`config.mk`:
```
export PLATFORM = asap7
export DESIGN_NAME = timer_counter_multi_flat
export DESIGN_NICKNAME = d
export VERILOG_FILES = /design/src/rtl/timer_counter_multi_if.sv /design/src/rtl/timer_counter_multi.sv /design/src/flat_wrapper.sv
export SDC_FILE = /design/constraint.sdc
export NUM_CORES = 1
export LEC_CHECK = 0
export ABC_CLOCK_PERIOD_IN_PS = 375
export BUFFER_PORTS_ARGS = -buffer_cell BUFx2_ASAP7_75t_R
export CAP_MARGIN = 20
export CORE_ASPECT_RATIO = 1.5
export CORE_MARGIN = 2
export CORE_UTILIZATION = 25
export CORNER = TC
export DETAILED_ROUTE_END_ITERATION = 6
export GPL_ROUTABILITY_DRIVEN = 0
export HOLD_SLACK_MARGIN = 15.0
export SETUP_SLACK_MARGIN = 2.0
export SLEW_MARGIN = 10
export SYNTH_ARGS = -nofsm -noshare
export SYNTH_HDL_FRONTEND = slang
export SYNTH_SLANG_ARGS = --single-unit
```
`constraint.sdc`:
```
# times in ps, capacitances in fF
create_clock -name pclk -period 375 [get_ports pclk]
set_input_delay 18.75 -clock pclk [delete_from_list [all_inputs] [get_ports pclk]]
set_output_delay 18.75 -clock pclk [all_outputs]
set_load 5 [all_outputs]
```
`src/rtl/timer_counter_multi_if.sv`:
```
// APB slave bus bundle for the multi-channel timer/counter.
interface timer_counter_multi_if #(
  parameter int unsigned DATA_WIDTH = 8,
  parameter int unsigned ADDR_WIDTH = 5
);
  logic                  psel;
  logic                  penable;
  logic                  pwrite;
  logic [ADDR_WIDTH-1:0] paddr;
  logic [DATA_WIDTH-1:0] pwdata;
  logic [DATA_WIDTH-1:0] prdata;
  logic                  pready;
  logic                  pslverr;

  modport master (
    output psel, penable, pwrite, paddr, pwdata,
    input  prdata, pready, pslverr
  );

  modport slave (
    input  psel, penable, pwrite, paddr, pwdata,
    output prdata, pready, pslverr
  );
endinterface

```
`src/rtl/timer_counter_multi.sv`:
```
// NUM_CH independent up/down timers behind one zero-wait-state APB slave.
// A shared 4-bit free-running prescaler produces phase-aligned tick enables.
module timer_counter_multi #(
  parameter int unsigned DATA_WIDTH = 8,
  parameter int unsigned NUM_CH     = 2,
  parameter int unsigned ADDR_WIDTH = 5
) (
  input  logic                 pclk,
  input  logic                 preset,
  timer_counter_multi_if.slave bus,
  output logic [NUM_CH-1:0]    tmr_ovf,
  output logic [NUM_CH-1:0]    tmr_udf,
  output logic                 irq
);

  localparam int unsigned ChW = ADDR_WIDTH - 2;

  // Register offsets within a channel
  localparam logic [1:0] OffTdr  = 2'd0;
  localparam logic [1:0] OffTcr  = 2'd1;
  localparam logic [1:0] OffTsr  = 2'd2;
  localparam logic [1:0] OffTcnt = 2'd3;

  logic [ChW-1:0] ch_idx;
  logic [1:0]     reg_off;
  logic           ch_valid;
  logic           access;
  logic           wr_commit;

  logic [3:0]            pc_q;
  logic [DATA_WIDTH-1:0] tdr_q [NUM_CH];
  logic [DATA_WIDTH-1:0] tdr_d [NUM_CH];
  logic [DATA_WIDTH-1:0] cnt_q [NUM_CH];
  logic [DATA_WIDTH-1:0] cnt_d [NUM_CH];
  // TCR bits 6:0 only; LOAD is a write strobe and is never stored
  logic [6:0]            tcr_q [NUM_CH];
  logic [6:0]            tcr_d [NUM_CH];
  logic [NUM_CH-1:0]     ovf_q, ovf_d, udf_q, udf_d;

  logic [NUM_CH-1:0] wr_sel;
  logic [NUM_CH-1:0] tick;
  logic [NUM_CH-1:0] load;
  logic [NUM_CH-1:0] set_ovf, set_udf;
  logic [NUM_CH-1:0] ovf_ie, udf_ie;

  assign ch_idx    = bus.paddr[ADDR_WIDTH-1:2];
  assign reg_off   = bus.paddr[1:0];
  assign ch_valid  = 32'(ch_idx) < NUM_CH;
  assign access    = bus.psel & bus.penable;
  // TCNT is read-only, so a write to it never commits
  assign wr_commit = access & bus.pwrite & ch_valid & (reg_off != OffTcnt);

  assign bus.pready  = 1'b1;
  assign bus.pslverr = access & (~ch_valid | (bus.pwrite & (reg_off == OffTcnt)));

  // Per-channel write select and prescaler tick decode
  always_comb begin
    wr_sel = '0;
    tick   = '0;
    ovf_ie = '0;
    udf_ie = '0;
    for (int i = 0; i < NUM_CH; i++) begin
      wr_sel[i] = wr_commit & (ch_idx == ChW'(i));
      ovf_ie[i] = tcr_q[i][3];
      udf_ie[i] = tcr_q[i][2];
      case (tcr_q[i][1:0])
        2'd0:    tick[i] = pc_q[0];
        2'd1:    tick[i] = &pc_q[1:0];
        2'd2:    tick[i] = &pc_q[2:0];
        default: tick[i] = &pc_q;
      endcase
    end
  end

  // Register writes, counter update and sticky flag next-state
  always_comb begin
    load    = '0;
    set_ovf = '0;
    set_udf = '0;
    ovf_d   = ovf_q;
    udf_d   = udf_q;
    for (int i = 0; i < NUM_CH; i++) begin
      tdr_d[i] = tdr_q[i];
      tcr_d[i] = tcr_q[i];
      cnt_d[i] = cnt_q[i];
      if (wr_sel[i] && reg_off == OffTdr) begin
        tdr_d[i] = bus.pwdata;
      end
      if (wr_sel[i] && reg_off == OffTcr) begin
        tcr_d[i] = bus.pwdata[6:0];
        load[i]  = bus.pwdata[7];
      end
      // LOAD takes the pre-edge TDR and masks any tick on the same edge
      if (load[i]) begin
        cnt_d[i] = tdr_q[i];
      end else if (tcr_q[i][4] && tick[i]) begin
        if (!tcr_q[i][5]) begin
          if (&cnt_q[i]) begin
            cnt_d[i]   = tcr_q[i][6] ? tdr_q[i] : '0;
            set_ovf[i] = 1'b1;
          end else begin
            cnt_d[i] = cnt_q[i] + DATA_WIDTH'(1);
          end
        end else begin
          if (cnt_q[i] == '0) begin
            cnt_d[i]   = tcr_q[i][6] ? tdr_q[i] : '1;
            set_udf[i] = 1'b1;
          end else begin
            cnt_d[i] = cnt_q[i] - DATA_WIDTH'(1);
          end
        end
      end
      // Hardware set beats a simultaneous W1C
      if (wr_sel[i] && reg_off == OffTsr) begin
        ovf_d[i] = ovf_q[i] & ~bus.pwdata[0];
        udf_d[i] = udf_q[i] & ~bus.pwdata[1];
      end
      ovf_d[i] = ovf_d[i] | set_ovf[i];
      udf_d[i] = udf_d[i] | set_udf[i];
    end
  end

  // State registers with synchronous reset
  always_ff @(posedge pclk) begin
    if (preset) begin
      pc_q  <= 4'd0;
      ovf_q <= '0;
      udf_q <= '0;
      for (int i = 0; i < NUM_CH; i++) begin
        tdr_q[i] <= '0;
        tcr_q[i] <= '0;
        cnt_q[i] <= '0;
      end
    end else begin
      pc_q  <= pc_q + 4'd1;
      ovf_q <= ovf_d;
      udf_q <= udf_d;
      for (int i = 0; i < NUM_CH; i++) begin
        tdr_q[i] <= tdr_d[i];
        tcr_q[i] <= tcr_d[i];
        cnt_q[i] <= cnt_d[i];
      end
    end
  end

  // Combinational read mux; invalid channels and non-read cycles return 0
  always_comb begin
    bus.prdata = '0;
    if (bus.psel && !bus.pwrite && ch_valid) begin
      for (int i = 0; i < NUM_CH; i++) begin
        if (ch_idx == ChW'(i)) begin
          case (reg_off)
            OffTdr:  bus.prdata = tdr_q[i];
            OffTcr:  bus.prdata = {{(DATA_WIDTH-7){1'b0}}, tcr_q[i]};
            OffTsr:  bus.prdata = {{(DATA_WIDTH-2){1'b0}}, udf_q[i], ovf_q[i]};
            default: bus.prdata = cnt_q[i];
          endcase
        end
      end
    end
  end

  assign tmr_ovf = ovf_q;
  assign tmr_udf = udf_q;
  assign irq     = |((ovf_q & ovf_ie) | (udf_q & udf_ie));

endmodule

```
`src/flat_wrapper.sv`:
```
// flat-port wrapper written by rule: the top's interface ports become plain ports
module timer_counter_multi_flat 
#(
  parameter int unsigned DATA_WIDTH = 8,
  parameter int unsigned NUM_CH     = 2,
  parameter int unsigned ADDR_WIDTH = 5
)
  (pclk, preset, tmr_ovf, tmr_udf, irq, bus_psel, bus_penable, bus_pwrite, bus_paddr, bus_pwdata, bus_prdata, bus_pready, bus_pslverr);
  timer_counter_multi_if #(.DATA_WIDTH(DATA_WIDTH), .ADDR_WIDTH(ADDR_WIDTH)) bus_i ();
  input  logic pclk;
  input  logic preset;
  output logic [NUM_CH-1:0] tmr_ovf;
  output logic [NUM_CH-1:0] tmr_udf;
  output logic irq;
  input wire logic [$bits(bus_i.psel)-1:0] bus_psel;
  input wire logic [$bits(bus_i.penable)-1:0] bus_penable;
  input wire logic [$bits(bus_i.pwrite)-1:0] bus_pwrite;
  input wire logic [$bits(bus_i.paddr)-1:0] bus_paddr;
  input wire logic [$bits(bus_i.pwdata)-1:0] bus_pwdata;
  output wire logic [$bits(bus_i.prdata)-1:0] bus_prdata;
  output wire logic [$bits(bus_i.pready)-1:0] bus_pready;
  output wire logic [$bits(bus_i.pslverr)-1:0] bus_pslverr;
  assign bus_i.psel = bus_psel;
  assign bus_i.penable = bus_penable;
  assign bus_i.pwrite = bus_pwrite;
  assign bus_i.paddr = bus_paddr;
  assign bus_i.pwdata = bus_pwdata;
  assign bus_prdata = bus_i.prdata;
  assign bus_pready = bus_i.pready;
  assign bus_pslverr = bus_i.pslverr;
  timer_counter_multi #(.DATA_WIDTH(DATA_WIDTH), .NUM_CH(NUM_CH), .ADDR_WIDTH(ADDR_WIDTH)) u_core (.pclk(pclk), .preset(preset), .bus(bus_i), .tmr_ovf(tmr_ovf), .tmr_udf(tmr_udf), .irq(irq));
endmodule
```
# After elaboration in Yosys (flattened, before gate mapping)
# Memories as Yosys holds them, arrays and structs flattened.
# Index checks and enable logic that the tools add are counted.
# totals
output_inout_bits,15
in_bits,18
wordCells,129
ram_bits,46
mem_count,3
register_bits,8
# mem_list
name,depth,word_bits,read_ports,rd_clocked_by_memory_dff,write_ports,line,source
u_core.cnt_q,2,8,2,0,2,timer_counter_multi.sv:33,logic [DATA_WIDTH-1:0] cnt_q [NUM_CH];
u_core.tdr_q,2,8,2,0,2,timer_counter_multi.sv:31,logic [DATA_WIDTH-1:0] tdr_q [NUM_CH];
u_core.tcr_q,2,7,2,0,2,timer_counter_multi.sv:36,logic [6:0] tcr_q [NUM_CH];
# classes
n_lt_le_gt_ge,1
reduce_logical,23
eq_ne,9
n_addsub,5
n_mux,56
bitwise,29
# ops
operator,count
2-to-1 mux 8 bit,23
case mux 8 bit (3 select lines),2
2-to-1 mux 7 bit,4
2-to-1 mux 1 bit,25
"adder 8 x 1 -> 8 bit, second input constant",2
zero test 8 bit,2
AND reduction 8 bit,2
"subtractor 8 x 1 -> 8 bit, second input constant",2
AND 1 bit,12
bitwise OR 1 bit,11
logical AND 1 bit,10
"equality test 2 bit, second input constant",4
"equality test 2 x 1 -> 1 bit, second input constant",3
zero test 2 bit,3
case mux 1 bit (3 select lines),2
"adder 4 x 1 -> 4 bit, second input constant",1
AND 2 bit,2
AND reduction 4 bit,1
"equality test 3 x 1 -> 1 bit, second input constant",1
zero test 3 bit,1
"less-than comparator 3 x 2 -> 1 bit, second input constant",1
inverter 1 bit,3
AND reduction 3 bit,1
"!= test 2 bit, second input constant",1
other kinds (4),4

# Depth between registers and ports, before layout
# logic_depth
word_depth,9
ltp_mapped,8

# Least setup slack after synthesis
# Ideal clock, no wire load.
# synth_path
path_type,register to register
start,memory u_core.cnt_q[0][2]
end,memory u_core.cnt_q[0][6]
path_buffers,1
setup_ps,20.4
path_stages_with_launch,8
arrival_ps,296.1
slack_ps,58.5
path_cell_list,DFFHQNx1 > BUFx4f > OR4x1 > OR4x1 > OR3x2 > OA211x2 > OR3x1 > AOI221x1
# synth_rtl
item,line
start: declaration,timer_counter_multi.sv:33

==> Implementation_results.wiki <==
{| class="wikitable"
! Metric !! Value
|-
| First-pass iteration count of the detailed router || 4
|-
| H-Tree Level Count || 2
|-
| # IOs || 33
|-
| Proportion of total power due to net switching || 0.256
|-
| Area growth syn-to-layout || 12.0%
|-
| Unrepaired setup endpoints after global routing || no
|-
| Number of buffers inserted for hold repair after clock tree synthesis || 17
|-
| Pwr dens || just under 5000 nW/µm²
|-
| Net load switching power || roughly 0.000079 W
|-
| Clock network power share || 0.317
|-
| Input/output buffers || 31
|-
| Clock Tree Root || BUFx4
|-
| Mapped Nets || 478
|-
| Worst-case clock skew || roughly 4 ps
|-
| Horizontal extent of the die || around 16 µm
|-
| Wire length reported by the detailed router || between 1 and 1.5 mm
|-
| Most frequently used cell type in the post-synthesis netlist || AO21x1
|-
| Register area || around 16 µm²
|-
| Most frequent cells after synthesis || 62 x AO21x1, 55 x OA211x2, 54 x DFFHQNx1, 41 x INVx1, 36 x BUFx2
|-
| Comb power frac || 0.125
|-
| Standby leakage power || 60.8 nW
|-
| Netlist Area Pre-Place || 55.9 µm²
|-
| Tcrit/Tclk final || 0.887
|-
| Area contributors post-synth || DFFHQNx1 28%, OA211x2 11%, AO21x1 9.7%
|-
| Total Negative Setup Slacks || 0 ps
|-
| Critical Path Fanout Max || 12
|-
| Fill cell instance count of the final layout || approximately 1000
|-
| Ant. Diodes || 0
|-
| Detailed placement HPWL || ~1.1 mm
|-
| Max clock buf depth || 2
|-
| Clock sink count || 54
|-
| Count of cells resized by post-cts repair || 0
|-
| Total number of placement rows || 67
|-
| Most frequently used flop master after synthesis || DFFHQNx1
|-
| Global-route wire length before repair || about 2.2 mm
|-
| Clock input transition at the sequential cells of the worst setup and hold paths || approximately 30 ps
|-
| Initial standard-cell utilization of the core || 0.254
|-
| Detail Route Antenna Nets || 0
|-
| Worst-Skew Late Latency || 61 ps
|-
| Num CTS Buffers || 5
|-
| Post-CTS Setup Repair Bufs || 0
|-
| Number of global-route vias before repair || 4149
|-
| Final critical-path required period || between 300 and 400 ps
|-
| Via count normalized by instance count || 7.30
|-
| Class of the tightest hold or removal check || primary input to flip-flop
|-
| Synthesized netlist cell count || 460
|-
| CP endpoint kind || output pin
|-
| Worst vdd ir || 0.00141 V
|-
| Mean cell area of the mapped netlist || roughly 0.12 µm²
|-
| Share of power burned in registers || 0.558
|-
| Worst slew margin relative to its limit || 0.649
|-
| Total vias in the final route || between 4000 and 5000
|-
| Total count of hold-check failures in the final report || 0
|-
| Max_cap viols || 0
|-
| Final instance count without filler cells || approximately 630
|-
| Cell total after placement || between 600 and 700
|-
| Count of final max-slew check failures || 0
|-
| Die boundary height || between 20 and 25 µm
|-
| Initial DRC Count || 96
|-
| Standard cell core area || about 220 µm²
|-
| Layout cell share with drive strength beyond 1 || 0.368
|-
| Area share of the leading cell type in the synthesized netlist || 0.282
|-
| Global-route usage over all layers || 0.0471
|-
| Drt drc || 0
|-
| F_max || ~3000 MHz
|-
| Data arrival time of the critical path || roughly 310 ps
|-
| TritonCTS clock tree || done
|-
| Area taken by multi-input logic gates || about 35 µm²
|-
| Synth warnings || 1
|-
| Largest net degree at the start of global routing || 33
|-
| Final setup viols || 0
|-
| Total grt overflow || 0
|-
| Synthesis-stage register bit count || 54
|-
| Average wire per standard cell || between 2 and 2.5 µm
|-
| Post-synthesis async set-or-reset flop share || 0
|-
| Number of distinct library cells after synthesis || 33
|-
| Endpoint required time on the critical path || 356 ps
|-
| Area of the die || 361 µm²
|-
| Status || completed
|-
| Cell internal pwr || about 0.00023 W
|-
| Worst Path Class, Setup || flip-flop to output pin
|-
| Seq/Total Area, Yosys || 0.282
|-
| Startpoint kind of the worst setup timing path || flip-flop
|-
| Post-synthesis cell type with the largest combined area || DFFHQNx1
|-
| Slew @ Worst Pin || 112 ps
|-
| Number of nets in the finished design || between 500 and 600
|}
layer usage:
layer / part of all wire / wire, µm / vias up / GRT usage
M2: 0.36 / 517 / 2532 / 0.0993
M4: 0.083 / 121 / 20 / 0.00867
M3: 0.54 / 781 / 281 / 0.104
M7: 0 / 0 / - / 0
M5: 0.023 / 33 / 0 / 0.0141
M6: 0 / 0 / 0 / 0
M1: - / - / 1739 / -
through the flow:
step	util	area, µm²	hold slack (ps)	worst slack (ps)	power, W
after floorplan	-	55.9	38.2	58.5	0.000208
after global placement	0.275	60.4	58.3	77.4	0.000215
after detailed placement	0.275	60.4	58.6	70.5	0.000216
after CTS	0.285	62.5	19.0	42.5	0.000311
after global routing	0.285	62.5	18.4	33.5	0.000317
final	0.285	62.5	18.0	42.4	0.000310
kinds of logic (layout without fill, tap and decap cells):
family | after synthesis | after routing | synth area share
buf+inv | 83 | 115 | 0.0893
flops | 54 | 54 | 0.282
xor+xnor | 13 | 13 | 0.0373
simple gates | 118 | 118 | 0.197
other cells | 1 | 1 | 0.000783
compound gates | 191 | 191 | 0.394
cell type report:
class,instances,area share
tap,134,0.0625
timing repair buffer,66,0.0811
clock buffer,8,0.0145
sequential,54,0.252
inverter,41,0.0287
multi-input combinational,322,0.561
tie,1,0.000699
sequential cells by signal, summed over array words and instances, names as in the netlist:
signal / count
u_core.cnt_q: 16
u_core.tdr_q: 16
u_core.tcr_q: 14
u_core.pc_q: 4
u_core.tmr_ovf: 2
u_core.tmr_udf: 2
critical path: stages (launching register included):
cell      delay [ps]
DFFHQNx1          68
INVx1             53
OA21x2            38
AO221x1           28
OA211x2           36
BUFx2             28
power by group through the flow:
stage	Sequential, W	Combinational (W)	Clock, W
2_1_floorplan	0.000179	0.0000282	0
3_3_place_gp	0.000180	0.0000352	0
3_5_place_dp	0.000180	0.0000354	0
4_1_cts	0.000173	0.0000388	0.0000992
5_1_grt	0.000173	0.0000404	0.000104
6_report	0.000173	0.0000388	0.0000982
path summary, 6_finish.rpt:
check / from / end / slack [ps] / depth (start not counted)
max: u_core.tcr_q[0][12]$_SDFFE_PP0P_ / bus_prdata[5] / 42 / 5
min: preset / u_core.tmr_ovf[1]$_SDFF_PP0_ / 18 / 3
max reg2reg: u_core.cnt_q[0][8]$_SDFFE_PP0P_ / u_core.cnt_q[0][8]$_SDFFE_PP0P_ / 63 / 7
min reg2reg: u_core.tmr_ovf[0]$_SDFF_PP0_ / u_core.tmr_ovf[0]$_SDFF_PP0_ / 74 / 2
placed cells by master (no fill, tap or decap), drive strengths merged, types with 4 or more instances in the layout:
cell type	n
DFFHQN	54
BUF	74
NOR2	10
NAND2	35
OA211	55
AND3	15
AOI221	14
OAI21	15
OR3	12
INV	41
AO32	7
AO221	10
OA21	11
XNOR2	9
AO21	62
AOI21	12
OR4	7
AND5	4
XOR2	4
OR2	15
AND2	11
AND4	6
(Power assumes the default switching activity.)
